### src/rtl/mp_arb_pkg.sv
// Shared definitions for the memory bus arbiter.
//   state_t      : arbiter FSM states (IDLE, ACCESS, RESP)
//   OWN_FETCH/OWN_DATA : owner encoding for the port that holds the bus
//   other_owner(): returns the opposite owner, used for tie alternation
package mp_arb_pkg;

  typedef enum logic [1:0] {
    ST_IDLE   = 2'd0,
    ST_ACCESS = 2'd1,
    ST_RESP   = 2'd2
  } state_t;

  localparam logic OWN_FETCH = 1'b0;
  localparam logic OWN_DATA  = 1'b1;

  function automatic logic other_owner(input logic owner);
    return ~owner;
  endfunction

endpackage

### src/rtl/arb_pick.sv
// Combinational winner selection for the memory bus arbiter.
// Ports:
//   f_req, d_req : pending requests from the fetch and data ports
//   last_owner   : port granted most recently (OWN_FETCH / OWN_DATA)
//   owner        : selected port (meaningful only when any is high)
//   any          : at least one request pending
// A tie goes to the port that was not granted last. Tying last_owner to
// OWN_FETCH therefore gives fixed data-port priority.
module arb_pick
  import mp_arb_pkg::*;
(
  input  logic f_req,
  input  logic d_req,
  input  logic last_owner,
  output logic owner,
  output logic any
);

  always_comb begin
    any   = f_req | d_req;
    owner = OWN_FETCH;
    if (f_req && d_req) begin
      owner = other_owner(last_owner);
    end else if (d_req) begin
      owner = OWN_DATA;
    end
  end

endmodule

### src/rtl/mem_bus_arbiter.sv
// Two-port arbiter (fetch + data) in front of a single-port synchronous memory.
// Each access takes ACCESS (grant + memory strobe) then RESP (valid + data).
// A request pending in RESP starts the next ACCESS directly, giving one
// access every two cycles at peak.
// Ports:
//   clk, rst                      : clock, synchronous active-high reset
//   f_req/f_addr -> f_gnt/f_valid/f_rdata           : fetch (read-only) port
//   d_req/d_we/d_addr/d_wdata -> d_gnt/d_valid/d_rdata : data port
//   mem_en/mem_we/mem_addr/mem_wdata, mem_rdata     : memory side
//   busy      : FSM not in IDLE
//   dbg_state : current FSM state (debug visibility)
// Handshake: a requester holds req (and its address/data) until it sees its
// gnt pulse; the request is latched at the edge that produces gnt, so later
// input changes do not affect that access. valid pulses one cycle after gnt.
// Configuration macro ARB_ROUND_ROBIN_EN: when defined, ties alternate between
// ports; when undefined, the data port always wins a tie.
module mem_bus_arbiter
  import mp_arb_pkg::*;
#(
  parameter int ADDR_W = 8,
  parameter int DATA_W = 8
) (
  input  logic              clk,
  input  logic              rst,
  input  logic              f_req,
  input  logic [ADDR_W-1:0] f_addr,
  output logic              f_gnt,
  output logic [DATA_W-1:0] f_rdata,
  output logic              f_valid,
  input  logic              d_req,
  input  logic              d_we,
  input  logic [ADDR_W-1:0] d_addr,
  input  logic [DATA_W-1:0] d_wdata,
  output logic              d_gnt,
  output logic [DATA_W-1:0] d_rdata,
  output logic              d_valid,
  output logic              mem_en,
  output logic              mem_we,
  output logic [ADDR_W-1:0] mem_addr,
  output logic [DATA_W-1:0] mem_wdata,
  input  logic [DATA_W-1:0] mem_rdata,
  output logic              busy,
  output logic [1:0]        dbg_state
);

  state_t            state;
  logic              owner_q;
  logic              acc_we_q;
  logic [DATA_W-1:0] f_rdata_q;
  logic [DATA_W-1:0] d_rdata_q;
  logic              last_owner;
  logic              pick_owner;
  logic              pick_any;

`ifdef ARB_ROUND_ROBIN_EN
  logic last_owner_q;
  logic launch;

  // A new access can start from IDLE or straight out of RESP.
  assign launch     = pick_any && ((state == ST_IDLE) || (state == ST_RESP));
  assign last_owner = last_owner_q;

  always_ff @(posedge clk) begin
    if (rst) begin
      last_owner_q <= OWN_FETCH;
    end else if (launch) begin
      last_owner_q <= pick_owner;
    end
  end
`else
  // Pretending fetch always went last makes every tie go to the data port.
  assign last_owner = OWN_FETCH;
`endif

  arb_pick u_pick (
    .f_req      (f_req),
    .d_req      (d_req),
    .last_owner (last_owner),
    .owner      (pick_owner),
    .any        (pick_any)
  );

  always_ff @(posedge clk) begin
    if (rst) begin
      state     <= ST_IDLE;
      owner_q   <= OWN_FETCH;
      acc_we_q  <= 1'b0;
      f_gnt     <= 1'b0;
      d_gnt     <= 1'b0;
      f_valid   <= 1'b0;
      d_valid   <= 1'b0;
      mem_en    <= 1'b0;
      mem_we    <= 1'b0;
      mem_addr  <= '0;
      mem_wdata <= '0;
      f_rdata_q <= '0;
      d_rdata_q <= '0;
    end else begin
      f_gnt   <= 1'b0;
      d_gnt   <= 1'b0;
      f_valid <= 1'b0;
      d_valid <= 1'b0;
      mem_en  <= 1'b0;
      mem_we  <= 1'b0;
      case (state)
        ST_ACCESS: begin
          state <= ST_RESP;
          if (owner_q == OWN_DATA) begin
            d_valid <= 1'b1;
          end else begin
            f_valid <= 1'b1;
          end
        end
        ST_IDLE, ST_RESP: begin
          // Leaving RESP: keep the returned read data for the owning port.
          if (state == ST_RESP) begin
            if (owner_q == OWN_FETCH) begin
              f_rdata_q <= mem_rdata;
            end else if (!acc_we_q) begin
              d_rdata_q <= mem_rdata;
            end
          end
          if (pick_any) begin
            state   <= ST_ACCESS;
            owner_q <= pick_owner;
            mem_en  <= 1'b1;
            if (pick_owner == OWN_DATA) begin
              acc_we_q  <= d_we;
              mem_we    <= d_we;
              mem_addr  <= d_addr;
              mem_wdata <= d_wdata;
              d_gnt     <= 1'b1;
            end else begin
              // Fetch is read-only: mem_we stays low.
              acc_we_q <= 1'b0;
              mem_addr <= f_addr;
              f_gnt    <= 1'b1;
            end
          end else begin
            state <= ST_IDLE;
          end
        end
        default: state <= ST_IDLE;
      endcase
    end
  end

  // Memory data arrives during RESP; show it on the owner's port in that same
  // cycle, otherwise present the last value returned to that port.
  assign f_rdata = ((state == ST_RESP) && (owner_q == OWN_FETCH)) ? mem_rdata : f_rdata_q;
  assign d_rdata = ((state == ST_RESP) && (owner_q == OWN_DATA) && !acc_we_q) ?
                   mem_rdata : d_rdata_q;

  assign busy      = (state != ST_IDLE);
  assign dbg_state = state;

endmodule

### config.mk
export PLATFORM = ihp-sg13g2
export DESIGN_NAME = mem_bus_arbiter
export DESIGN_NICKNAME = d
export VERILOG_FILES = /design/src/rtl/mp_arb_pkg.sv /design/src/rtl/arb_pick.sv /design/src/rtl/mem_bus_arbiter.sv
export SDC_FILE = /design/constraint.sdc
export NUM_CORES = 1
export LEC_CHECK = 0
export ABC_CLOCK_PERIOD_IN_PS = 1200
export BUFFER_PORTS_ARGS = -buffer_cell sg13g2_buf_2
export CAP_MARGIN = 40
export CORE_MARGIN = 20
export CORE_UTILIZATION = 51
export CTS_CLUSTER_DIAMETER = 80
export DETAILED_ROUTE_END_ITERATION = 6
export HOLD_SLACK_MARGIN = 0.1
export PLACE_DENSITY = 0.82
export SLEW_MARGIN = 10
export SYNTH_ARGS = -nofsm -noshare
export SYNTH_HDL_FRONTEND = slang
export SYNTH_HIERARCHICAL = 1
export SYNTH_SLANG_ARGS = --single-unit
### constraint.sdc
create_clock -name clk -period 1.2 [get_ports clk]
set_input_delay 0.06 -clock clk [delete_from_list [all_inputs] [get_ports clk]]
set_output_delay 0.06 -clock clk [all_outputs]
set_load 0.02 [all_outputs]
==> results of run 1 <==
-- critical path, delay by kind of cell, from the launching register on --
| kind | cells | cell delay, ns |
|---|---|---|
| buffers and inverters | 4 | 0.32 |
| DFF | 1 | 0.22 |
| muxes | 1 | 0.16 |
| and+or+nand+nor | 1 | 0.14 |
-- registers in the layout, indices dropped and copies added, names as in the netlist, 2 cells and up --
register,flops
mem_addr,8
f_rdata_q,8
mem_wdata,8
d_rdata_q,8
dbg_state,2
-- cells in the final DEF, fill, tap and decap left out --
| cell | instances |
|---|---|
| a21oi_1 | 27 |
| and2_1 | 2 |
| buf_1 | 18 |
| buf_2 | 85 |
| buf_4 | 10 |
| dfrbpq_1 | 40 |
| dfrbpq_2 | 2 |
| dlygate4sd3_1 | 25 |
| inv_1 | 9 |
| inv_2 | 1 |
| inv_4 | 1 |
| mux2_1 | 30 |
| mux2_2 | 2 |
| nand2_1 | 11 |
| nand2b_1 | 1 |
| nand3_1 | 9 |
| nand3b_1 | 1 |
| nand4_1 | 1 |
| nor2_1 | 3 |
| nor2b_1 | 34 |
| nor3_1 | 2 |
| nor3_2 | 1 |
| o21ai_1 | 8 |
| or2_1 | 1 |
| tiehi | 42 |
| tielo | 1 |
-- final timing paths --
path | startpoint | endpoint | slack (ns)
hold / removal | f_addr[1] | mem_addr[1] | 0.12
setup reg to reg | dbg_state[0] | mem_wdata[7] | 0.26
setup / recovery | dbg_state[1] | f_rdata[7] | 0.08
hold reg to reg | acc_we_q | acc_we_q | 0.29
-- through the flow --
step,TNS [ns],util (%),instances
final,0,79.8,367
after global placement,0,70.8,324
after detailed placement,0,70.8,324
after floorplan,0,-,237
after CTS,0,79.7,367
after global routing,-0.00205,79.8,367
-- report_power, final --
part           switching [mW]  internal (mW)
Sequential             0.0225           1.97
Clock                   0.301          0.290
Combinational           0.189          0.197
Total                   0.513           2.46
-- synthesized netlist by cell type --
master | count | share of area [%]
dfrbpq_1 | 42 | 55
nor2b_1 | 34 | 8.3
mux2_1 | 30 | 15
a21oi_1 | 27 | 6.6
nand2_1 | 11 | 2.1
nand3_1 | 9 | 2.2
o21ai_1 | 8 | 1.9
buf_1 | 6 | 1.2
buf_2 | 5 | 1.2
inv_1 | 3 | 0.44
nor2_1 | 3 | 0.58
and2_1 | 2 | 0.49
buf_4 | 2 | 0.78
mux2_2 | 2 | 1.1
nor3_1 | 2 | 0.49
buf_8 | 1 | 0.63
inv_2 | 1 | 0.19
inv_4 | 1 | 0.29
nand2b_1 | 1 | 0.24
nand3b_1 | 1 | 0.34
nand4_1 | 1 | 0.29
nor3_2 | 1 | 0.44
or2_1 | 1 | 0.24
tiehi | 1 | 0.19
tielo | 1 | 0.19
-- cell type report --
cell class / instances / share of cell area (%)
Sequential cell: 42 / 38.3
Tie cell: 43 / 5.80
Clock buffer: 9 / 2.43
Inverter: 5 / 0.640
Timing Repair Buffer: 129 / 24.6
Multi-Input combinational cell: 133 / 27.6
Clock inverter: 6 / 0.607
-- cells by family after synthesis --
family	count (synthesis)
AO/OA/AOI/OAI	35
flip-flops	42
multiplexers	32
buffers and inverters	19
AND/OR/NAND/NOR	66
other	2
-- per-layer routing --
metal	part of all wire, %	GRT usage, %	vias to the layer above
Metal1	-	-	991
Metal2	61	20.3	768
Metal3	38	9.54	20
Metal4	0.82	0	0
Metal5	0	0	-
-- timing repair --
action,in CTS,in global routing
gates resized for setup,3,4
hold buffers,25,0
setup buffers,3,0
endpoints found under the hold margin,19,0
pin swaps,2,0
gates cloned,0,0
setup endpoints to repair,13,16
==> results.yml, run 1 <==
place:
  port-buffer-count: 77
  detailedPlace.worstSlack_ns: 0.153
  dpl_cell_area_um2: 4770
  post-dp-hpwl_mm: 6.09
  gp_congestion: 0.534
cells_and_area:
  nets: 400
  multiInputGateArea_um2: 1490
  syn_to_final_growth_pct: 44.1
  n_antenna_cell: 0
  seq_area_um2: 2060
  final_area_um2: 5380
  fillers: 286
  drive_above_1_share_pct: 27.8
clocking:
  cts_buffers: 9
  insertion_delay_ns: 0.22
  cts.sinks: 42
  root_buffer: "buf_4"
  clk_pin_slew_ns: 0.04
  cts_tree: "done"
  clockBufferDepth: 2
  h-tree-depth: 3
drt:
  routed_wirelength_mm: 7.89
  wl_metal4_um: 65
  postRouteAntennaNets: 0
  vias_per_cell: 4.85
  vias: 1779
  drt-initial-drc-count: 68
  metal2_length_mm: 4.78
  wl_per_cell_um: 21.5
  remaining_drc_errors: 0
  route.metal3.wl_mm: 3.04
  drt_pre_antenna_iters: 4
synth:
  yosys_warnings: 4
  synth_comb_area_leader: "simple AND/OR/NAND/NOR gates"
  yosysSeqAreaShare_pct: 55.1
  synth_area_um2: 3740
  synth-xor-area-share_pct: 0
  synth-seq-cells: 42
  synthCells: 196
  yosys.area_share.simple_pct: 15.7
  ys_types: 25
  avgSynthCellArea_um2: 19.1
  synth_compound_area_share_pct: 8.50
  synthMuxAreaShare_pct: 15.6
power:
  power.total_mw: 2.97
  peakVddDrop_v: 0.00628
  p_per_area_nw_per_um2: 552
  leakage_nw: 123
timing:
  timing.hold.ws_ns: 0.122
  hold_viol: 0
  skew_ns: 0.00476
  finalCriticalPeriod_ns: 1.12
  drv_fanout: 0
  worst_pin_slew_ns: 0.184
  slew_headroom_pct: 92.6
  period_share_pct: 93.6
  worst_slack_ns: 0.0764
  maxSlewViolCount: 0
  fmax_mhz: 890
  setup_viol: 0
global_route:
  grt_usage_pct: 7.11
  grt_pass1_wl_mm: 12.4
  first_global_vias: 1905
  antenna_found_initial: 0
  grt_overflow: 0
  grt_max_degree: 9
critical_path:
  start_kind: "flop"
  ff2ff_path_depth: 5
  cpMaxStageDelayCell: "dfrbpq_2"
  crit_chain: "inv_4 -> nor3_2 -> buf_1 -> buf_1 -> mux2_1 -> buf_2"
  worstSetupEndpointType: "output port"
  crit_type: "reg -> out"
  crit_fanout: 4
  cp.arrival_ns: 1.06
  required_ns: 1.14
  worst_path_largest_cell_delay_ns: 0.22
  crit_path_frequent_cell: "buf_1"
die:
  core_area_um2: 6740
  initial_core_util_pct: 55.4
  dieArea_um2: 15800
  core.rowCount: 21
  io_pins: 78
  dieHeight_um: 126
  die_w_um: 126
  nWellTaps: 0
min_path:
  hold-path-cell-count: 4
  min_path_type: "in -> reg"
run:
  maxCapViolations: 0
outcome:
  status: "finished clean"
Note: power is estimated with default switching activity, not from simulation.
==> inputs of run 2 (changes only) <==
--- a/config.mk
+++ b/config.mk
@@ -9,11 +9,11 @@
 export BUFFER_PORTS_ARGS = -buffer_cell sg13g2_buf_2
 export CAP_MARGIN = 40
 export CORE_MARGIN = 20
-export CORE_UTILIZATION = 51
+export CORE_UTILIZATION = 45
 export CTS_CLUSTER_DIAMETER = 80
 export DETAILED_ROUTE_END_ITERATION = 6
 export HOLD_SLACK_MARGIN = 0.1
-export PLACE_DENSITY = 0.82
+export PLACE_DENSITY = 0.73
 export SLEW_MARGIN = 10
 export SYNTH_ARGS = -nofsm -noshare
 export SYNTH_HDL_FRONTEND = slang
==> run 2 against run 1 <==
Worst hold slack worse by 0.00065 ns. Clock skew up 0.0035 ns. Worst setup slack better by 0.025 ns. Power up 0.38%. First-iteration DRC count down 28%.
==> results.yml, run 2 (synthesis gave the netlist of run 1 again) <==
cells_and_area:
  fillers: 379
  layout.cells.most_common_list: "81 x buf_2, 42 x tiehi, 39 x dfrbpq_1"
  final_area_um2: 5400
  layout_commonest_cell: "buf_2"
  nets: 400
  drive_above_1_share_pct: 27.5
  syn_to_final_growth_pct: 44.6
  n_antenna_cell: 0
timing:
  setup_viol: 0
  drv_fanout: 0
  grt_setup_unrepaired: "no"
  tns_ns: 0
  slew_headroom_pct: 87.2
  period_share_pct: 91.5
  worst_pin_slew_ns: 0.320
  skew_ns: 0.00829
  fmax_mhz: 910
  maxSlewViolCount: 0
  finalCriticalPeriod_ns: 1.10
  hold_viol: 0
  timing.hold.ws_ns: 0.121
drt:
  wl_per_cell_um: 21.6
  vias_per_cell: 4.65
  drt_pre_antenna_iters: 4
  routed_wirelength_mm: 7.93
  drt-initial-drc-count: 49
  vias: 1707
  postRouteAntennaNets: 0
  remaining_drc_errors: 0
critical_path:
  required_ns: 1.14
  cp.arrival_ns: 1.04
  start_kind: "flop"
  worstSetupEndpointType: "output port"
  crit_fanout: 5
  crit_type: "reg -> out"
clocking:
  root_buffer: "buf_4"
  cts.sinks: 42
  clockBufferDepth: 2
  insertion_delay_ns: 0.22
  cts_tree: "done"
  clk_pin_slew_ns: 0.04
  cts_buffers: 9
  h-tree-depth: 3
global_route:
  grt_usage_pct: 6.37
  grt_pass1_wl_mm: 12.1
  antenna_found_initial: 0
  first_global_vias: 1835
  grt_overflow: 0
  grt_max_degree: 9
min_path:
  min_path_type: "in -> reg"
die:
  die_w_um: 131
  dieArea_um2: 17200
  io_pins: 78
  nWellTaps: 0
  initial_core_util_pct: 47.4
  core_area_um2: 7890
  dieHeight_um: 131
  core.rowCount: 23
place:
  port-buffer-count: 77
  post-dp-hpwl_mm: 5.92
  dpl_cell_area_um2: 4770
  gp_congestion: 0.544
outcome:
  status: "finished clean"
run:
  maxCapViolations: 0
power:
  p_per_area_nw_per_um2: 552
  peakVddDrop_v: 0.00571
  leakage_nw: 192
run 2: cell count changes in the layout (fill, tap and decap cells not counted):
| cell | change |
|---|---|
| buf_8 | +1 |
| buf_1 | +2 |
| buf_4 | +1 |
| buf_2 | -4 |
| dfrbpq_2 | +1 |
| dfrbpq_1 | -1 |
run 2: power breakdown:
group | switching, mW | internal (mW) | total [mW]
registers | 0.0225 | 1.97 | 1.99
clock network | 0.312 | 0.290 | 0.603
logic | 0.187 | 0.198 | 0.386
run 2: what timing repair did:
item	in CTS	in global routing
pin swaps	0	1
endpoints found under the setup margin	9	8
setup buffers	0	6
endpoints found under the hold margin	19	0
hold buffers	25	0
resized for setup	2	6
run 2: worst max-delay path, stage by stage (launching register included):
cell	delay [ns]
dfrbpq_2	0.22
inv_4	0.03
nor3_2	0.10
buf_1	0.18
mux2_1	0.19
buf_2	0.10
run 2: final timing paths:
path                                    from  slack (ns)          end  depth (start not counted)
worst max-delay path            dbg_state[1]        0.10   f_rdata[1]                          5
worst min-delay path               f_addr[3]        0.12  mem_addr[3]                          4
worst max register to register  dbg_state[0]        0.25  mem_addr[5]                          4
worst min register to register       owner_q        0.28      f_valid                          1
run 2: per-layer routing:
| layer | part of all wire [%] | wire length [um] | track usage, % | up-vias |
|---|---|---|---|---|
| Metal1 | - | - | - | 988 |
| Metal2 | 62 | 4890 | 18.4 | 703 |
| Metal3 | 37 | 2920 | 8.33 | 16 |
| Metal4 | 1.5 | 120 | 0.163 | 0 |
| Metal5 | 0 | 0 | 0 | - |
run 2: cell type report:
type | instances | area [um^2] | share of cell area [%]
multi-input cells | 133 | 1490 | 27.5
tie cells | 43 | 312 | 5.78
repair buffers | 129 | 1340 | 24.8
flip-flops and latches | 42 | 2060 | 38.2
clock inverters | 6 | 32.7 | 0.605
inverters | 5 | 34.5 | 0.638
clock buffers | 9 | 131 | 2.42
run 2: metrics by stage:
stage	total power [mW]	setup slack (ns)	util, %	cells
floorplan	2.20	0.238	-	237
global placement	2.33	0.220	60.5	321
detailed placement	2.34	0.207	60.5	321
CTS	2.99	0.0183	67.7	361
global route	3.09	0.0208	68.5	367
finish	2.98	0.102	68.5	367
==> inputs of run 3 (changes only) <==
--- a/config.mk
+++ b/config.mk
@@ -6,7 +6,7 @@
 export NUM_CORES = 1
 export LEC_CHECK = 0
 export ABC_CLOCK_PERIOD_IN_PS = 1200
-export BUFFER_PORTS_ARGS = -buffer_cell sg13g2_buf_2
+export BUFFER_PORTS_ARGS = -buffer_cell sg13g2_buf_1
 export CAP_MARGIN = 40
 export CORE_MARGIN = 20
 export CORE_UTILIZATION = 45
==> run 3 against run 2 <==
Critical endpoint is now f_rdata[2]. Non-clock buffer count down 3. Combinational power down 7.3%. Register-to-register slack about the same. Clock-buffer cell count unchanged. First-iteration DRC count up 37%. Die area unchanged.
==> results.yml, run 3 (synthesis gave the netlist of run 1 again) <==
outcome:
  status: "finished clean"
clocking:
  h-tree-depth: 3
  root_buffer: "buf_4"
  clockBufferDepth: 2
  cts.sinks: 42
  cts_buffers: 9
  clk_pin_slew_ns: 0.04
  insertion_delay_ns: 0.22
  cts_tree: "done"
critical_path:
  crit_chain: "inv_4 -> nor3_2 -> buf_4 -> mux2_1 -> buf_1"
  crit_type: "reg -> out"
  required_ns: 1.14
  cpMaxStageDelayCell: "dfrbpq_2"
  worst_path_largest_cell_delay_ns: 0.22
  cp.arrival_ns: 1.06
  cpLargestDelayFamily: "buffers and inverters"
  crit_buf_inv: 3
  crit_fanout: 8
  worstSetupEndpointType: "output port"
  start_kind: "flop"
cells_and_area:
  fillers: 397
  n_antenna_cell: 0
  final_area_um2: 5260
  nets: 397
  layout_commonest_cell: "buf_1"
  final_cells: 364
  seq_area_um2: 2060
  drive_above_1_share_pct: 9.62
  layout.cells.most_common_list: "84 x buf_1, 42 x tiehi, 39 x dfrbpq_1"
  multiInputGateArea_um2: 1490
  syn_to_final_growth_pct: 40.8
global_route:
  antenna_found_initial: 0
  grt_max_degree: 9
  first_global_vias: 1839
  grt_pass1_wl_mm: 12.3
  grt_overflow: 0
  grt_usage_pct: 6.46
drt:
  vias: 1709
  routed_wirelength_mm: 7.86
  wl_per_cell_um: 21.6
  drt_pre_antenna_iters: 4
  vias_per_cell: 4.70
  postRouteAntennaNets: 0
  remaining_drc_errors: 0
  drt-initial-drc-count: 67
power:
  p_clk_share_pct: 20.6
  leakage_nw: 194
  power_frac_comb_pct: 12.1
  netSwitchingPower_mw: 0.526
  pwr-share-seq_pct: 67.3
  switching_share_pct: 17.8
  internal_power_mw: 2.43
  p_per_area_nw_per_um2: 562
  peakVddDrop_v: 0.00661
timing:
  fmax_mhz: 893
  worst_pin_slew_ns: 0.259
  maxSlewViolCount: 0
  drv_fanout: 0
  hold_viol: 0
  skew_ns: 0.00486
  finalCriticalPeriod_ns: 1.12
  setup_viol: 0
  period_share_pct: 93.3
  grt_setup_unrepaired: "yes"
  timing.hold.ws_ns: 0.0970
  slew_headroom_pct: 89.7
die:
  io_pins: 78
  dieHeight_um: 131
  nWellTaps: 0
  die_w_um: 131
  dieArea_um2: 17200
  core_area_um2: 7890
  core.rowCount: 23
  initial_core_util_pct: 47.4
place:
  dp_cells: 324
  post-dp-hpwl_mm: 6.06
  gp_congestion: 0.544
  dpl_cell_area_um2: 4650
  port-buffer-count: 77
run:
  maxCapViolations: 0
min_path:
  min_path_type: "in -> reg"
## run 3: cell types whose count changed in the layout (fill, tap and decap cells not counted), sizes merged
cell         delta
buf             -2
dlygate4sd3     -1
## run 3: cell type report
cell class / count / share of cell area, %
Timing Repair Buffer: 126 / 22.8
Clock inverter: 6 / 0.621
Tie cell: 43 / 5.93
Multi-Input combinational cell: 133 / 28.3
Inverter: 5 / 0.655
Sequential cell: 42 / 39.2
Clock buffer: 9 / 2.48
## run 3: worst paths after layout
path,start,end,slack [ns],cells past startpoint
max,dbg_state[1],f_rdata[2],0.08,5
max reg2reg,dbg_state[0],mem_wdata[4],0.26,5
min,rst,acc_we_q,0.1,2
min reg2reg,owner_q,f_valid,0.29,1
## run 3: power groups by stage
stage	logic (mW)	registers, mW	clock network, mW
after floorplan	0.159	2.04	0
after global placement	0.289	2.01	0
after detailed placement	0.295	2.01	0
after CTS	0.353	1.99	0.625
after global routing	0.394	1.99	0.677
final	0.358	1.99	0.608
## run 3: metrics by stage
| stage | utilization, % | setup WS (ns) | TNS (ns) | power [mW] |
|---|---|---|---|---|
| CTS | 66.2 | 0.0123 | 0 | 2.97 |
| detailed placement | 58.9 | 0.176 | 0 | 2.31 |
| global placement | 58.9 | 0.183 | 0 | 2.30 |
| finish | 66.7 | 0.0804 | 0 | 2.96 |
| global route | 66.7 | -0.000121 | -0.000121 | 3.06 |
| floorplan | - | 0.238 | 0 | 2.20 |
## run 3: timing repair
action	in CTS	in global routing
pin swaps	1	0
endpoints found under the hold margin	18	0
setup endpoints to repair	11	16
setup buffers	1	0
resized for setup	3	16
hold buffers	24	0
## run 3: metal layers
layer / wire (um) / global-route usage [%] / vias up
Metal1: - / - / 986
Metal2: 4950 / 19.1 / 706
Metal3: 2830 / 8.17 / 17
Metal4: 78 / 0 / 0
Metal5: 0 / 0 / -
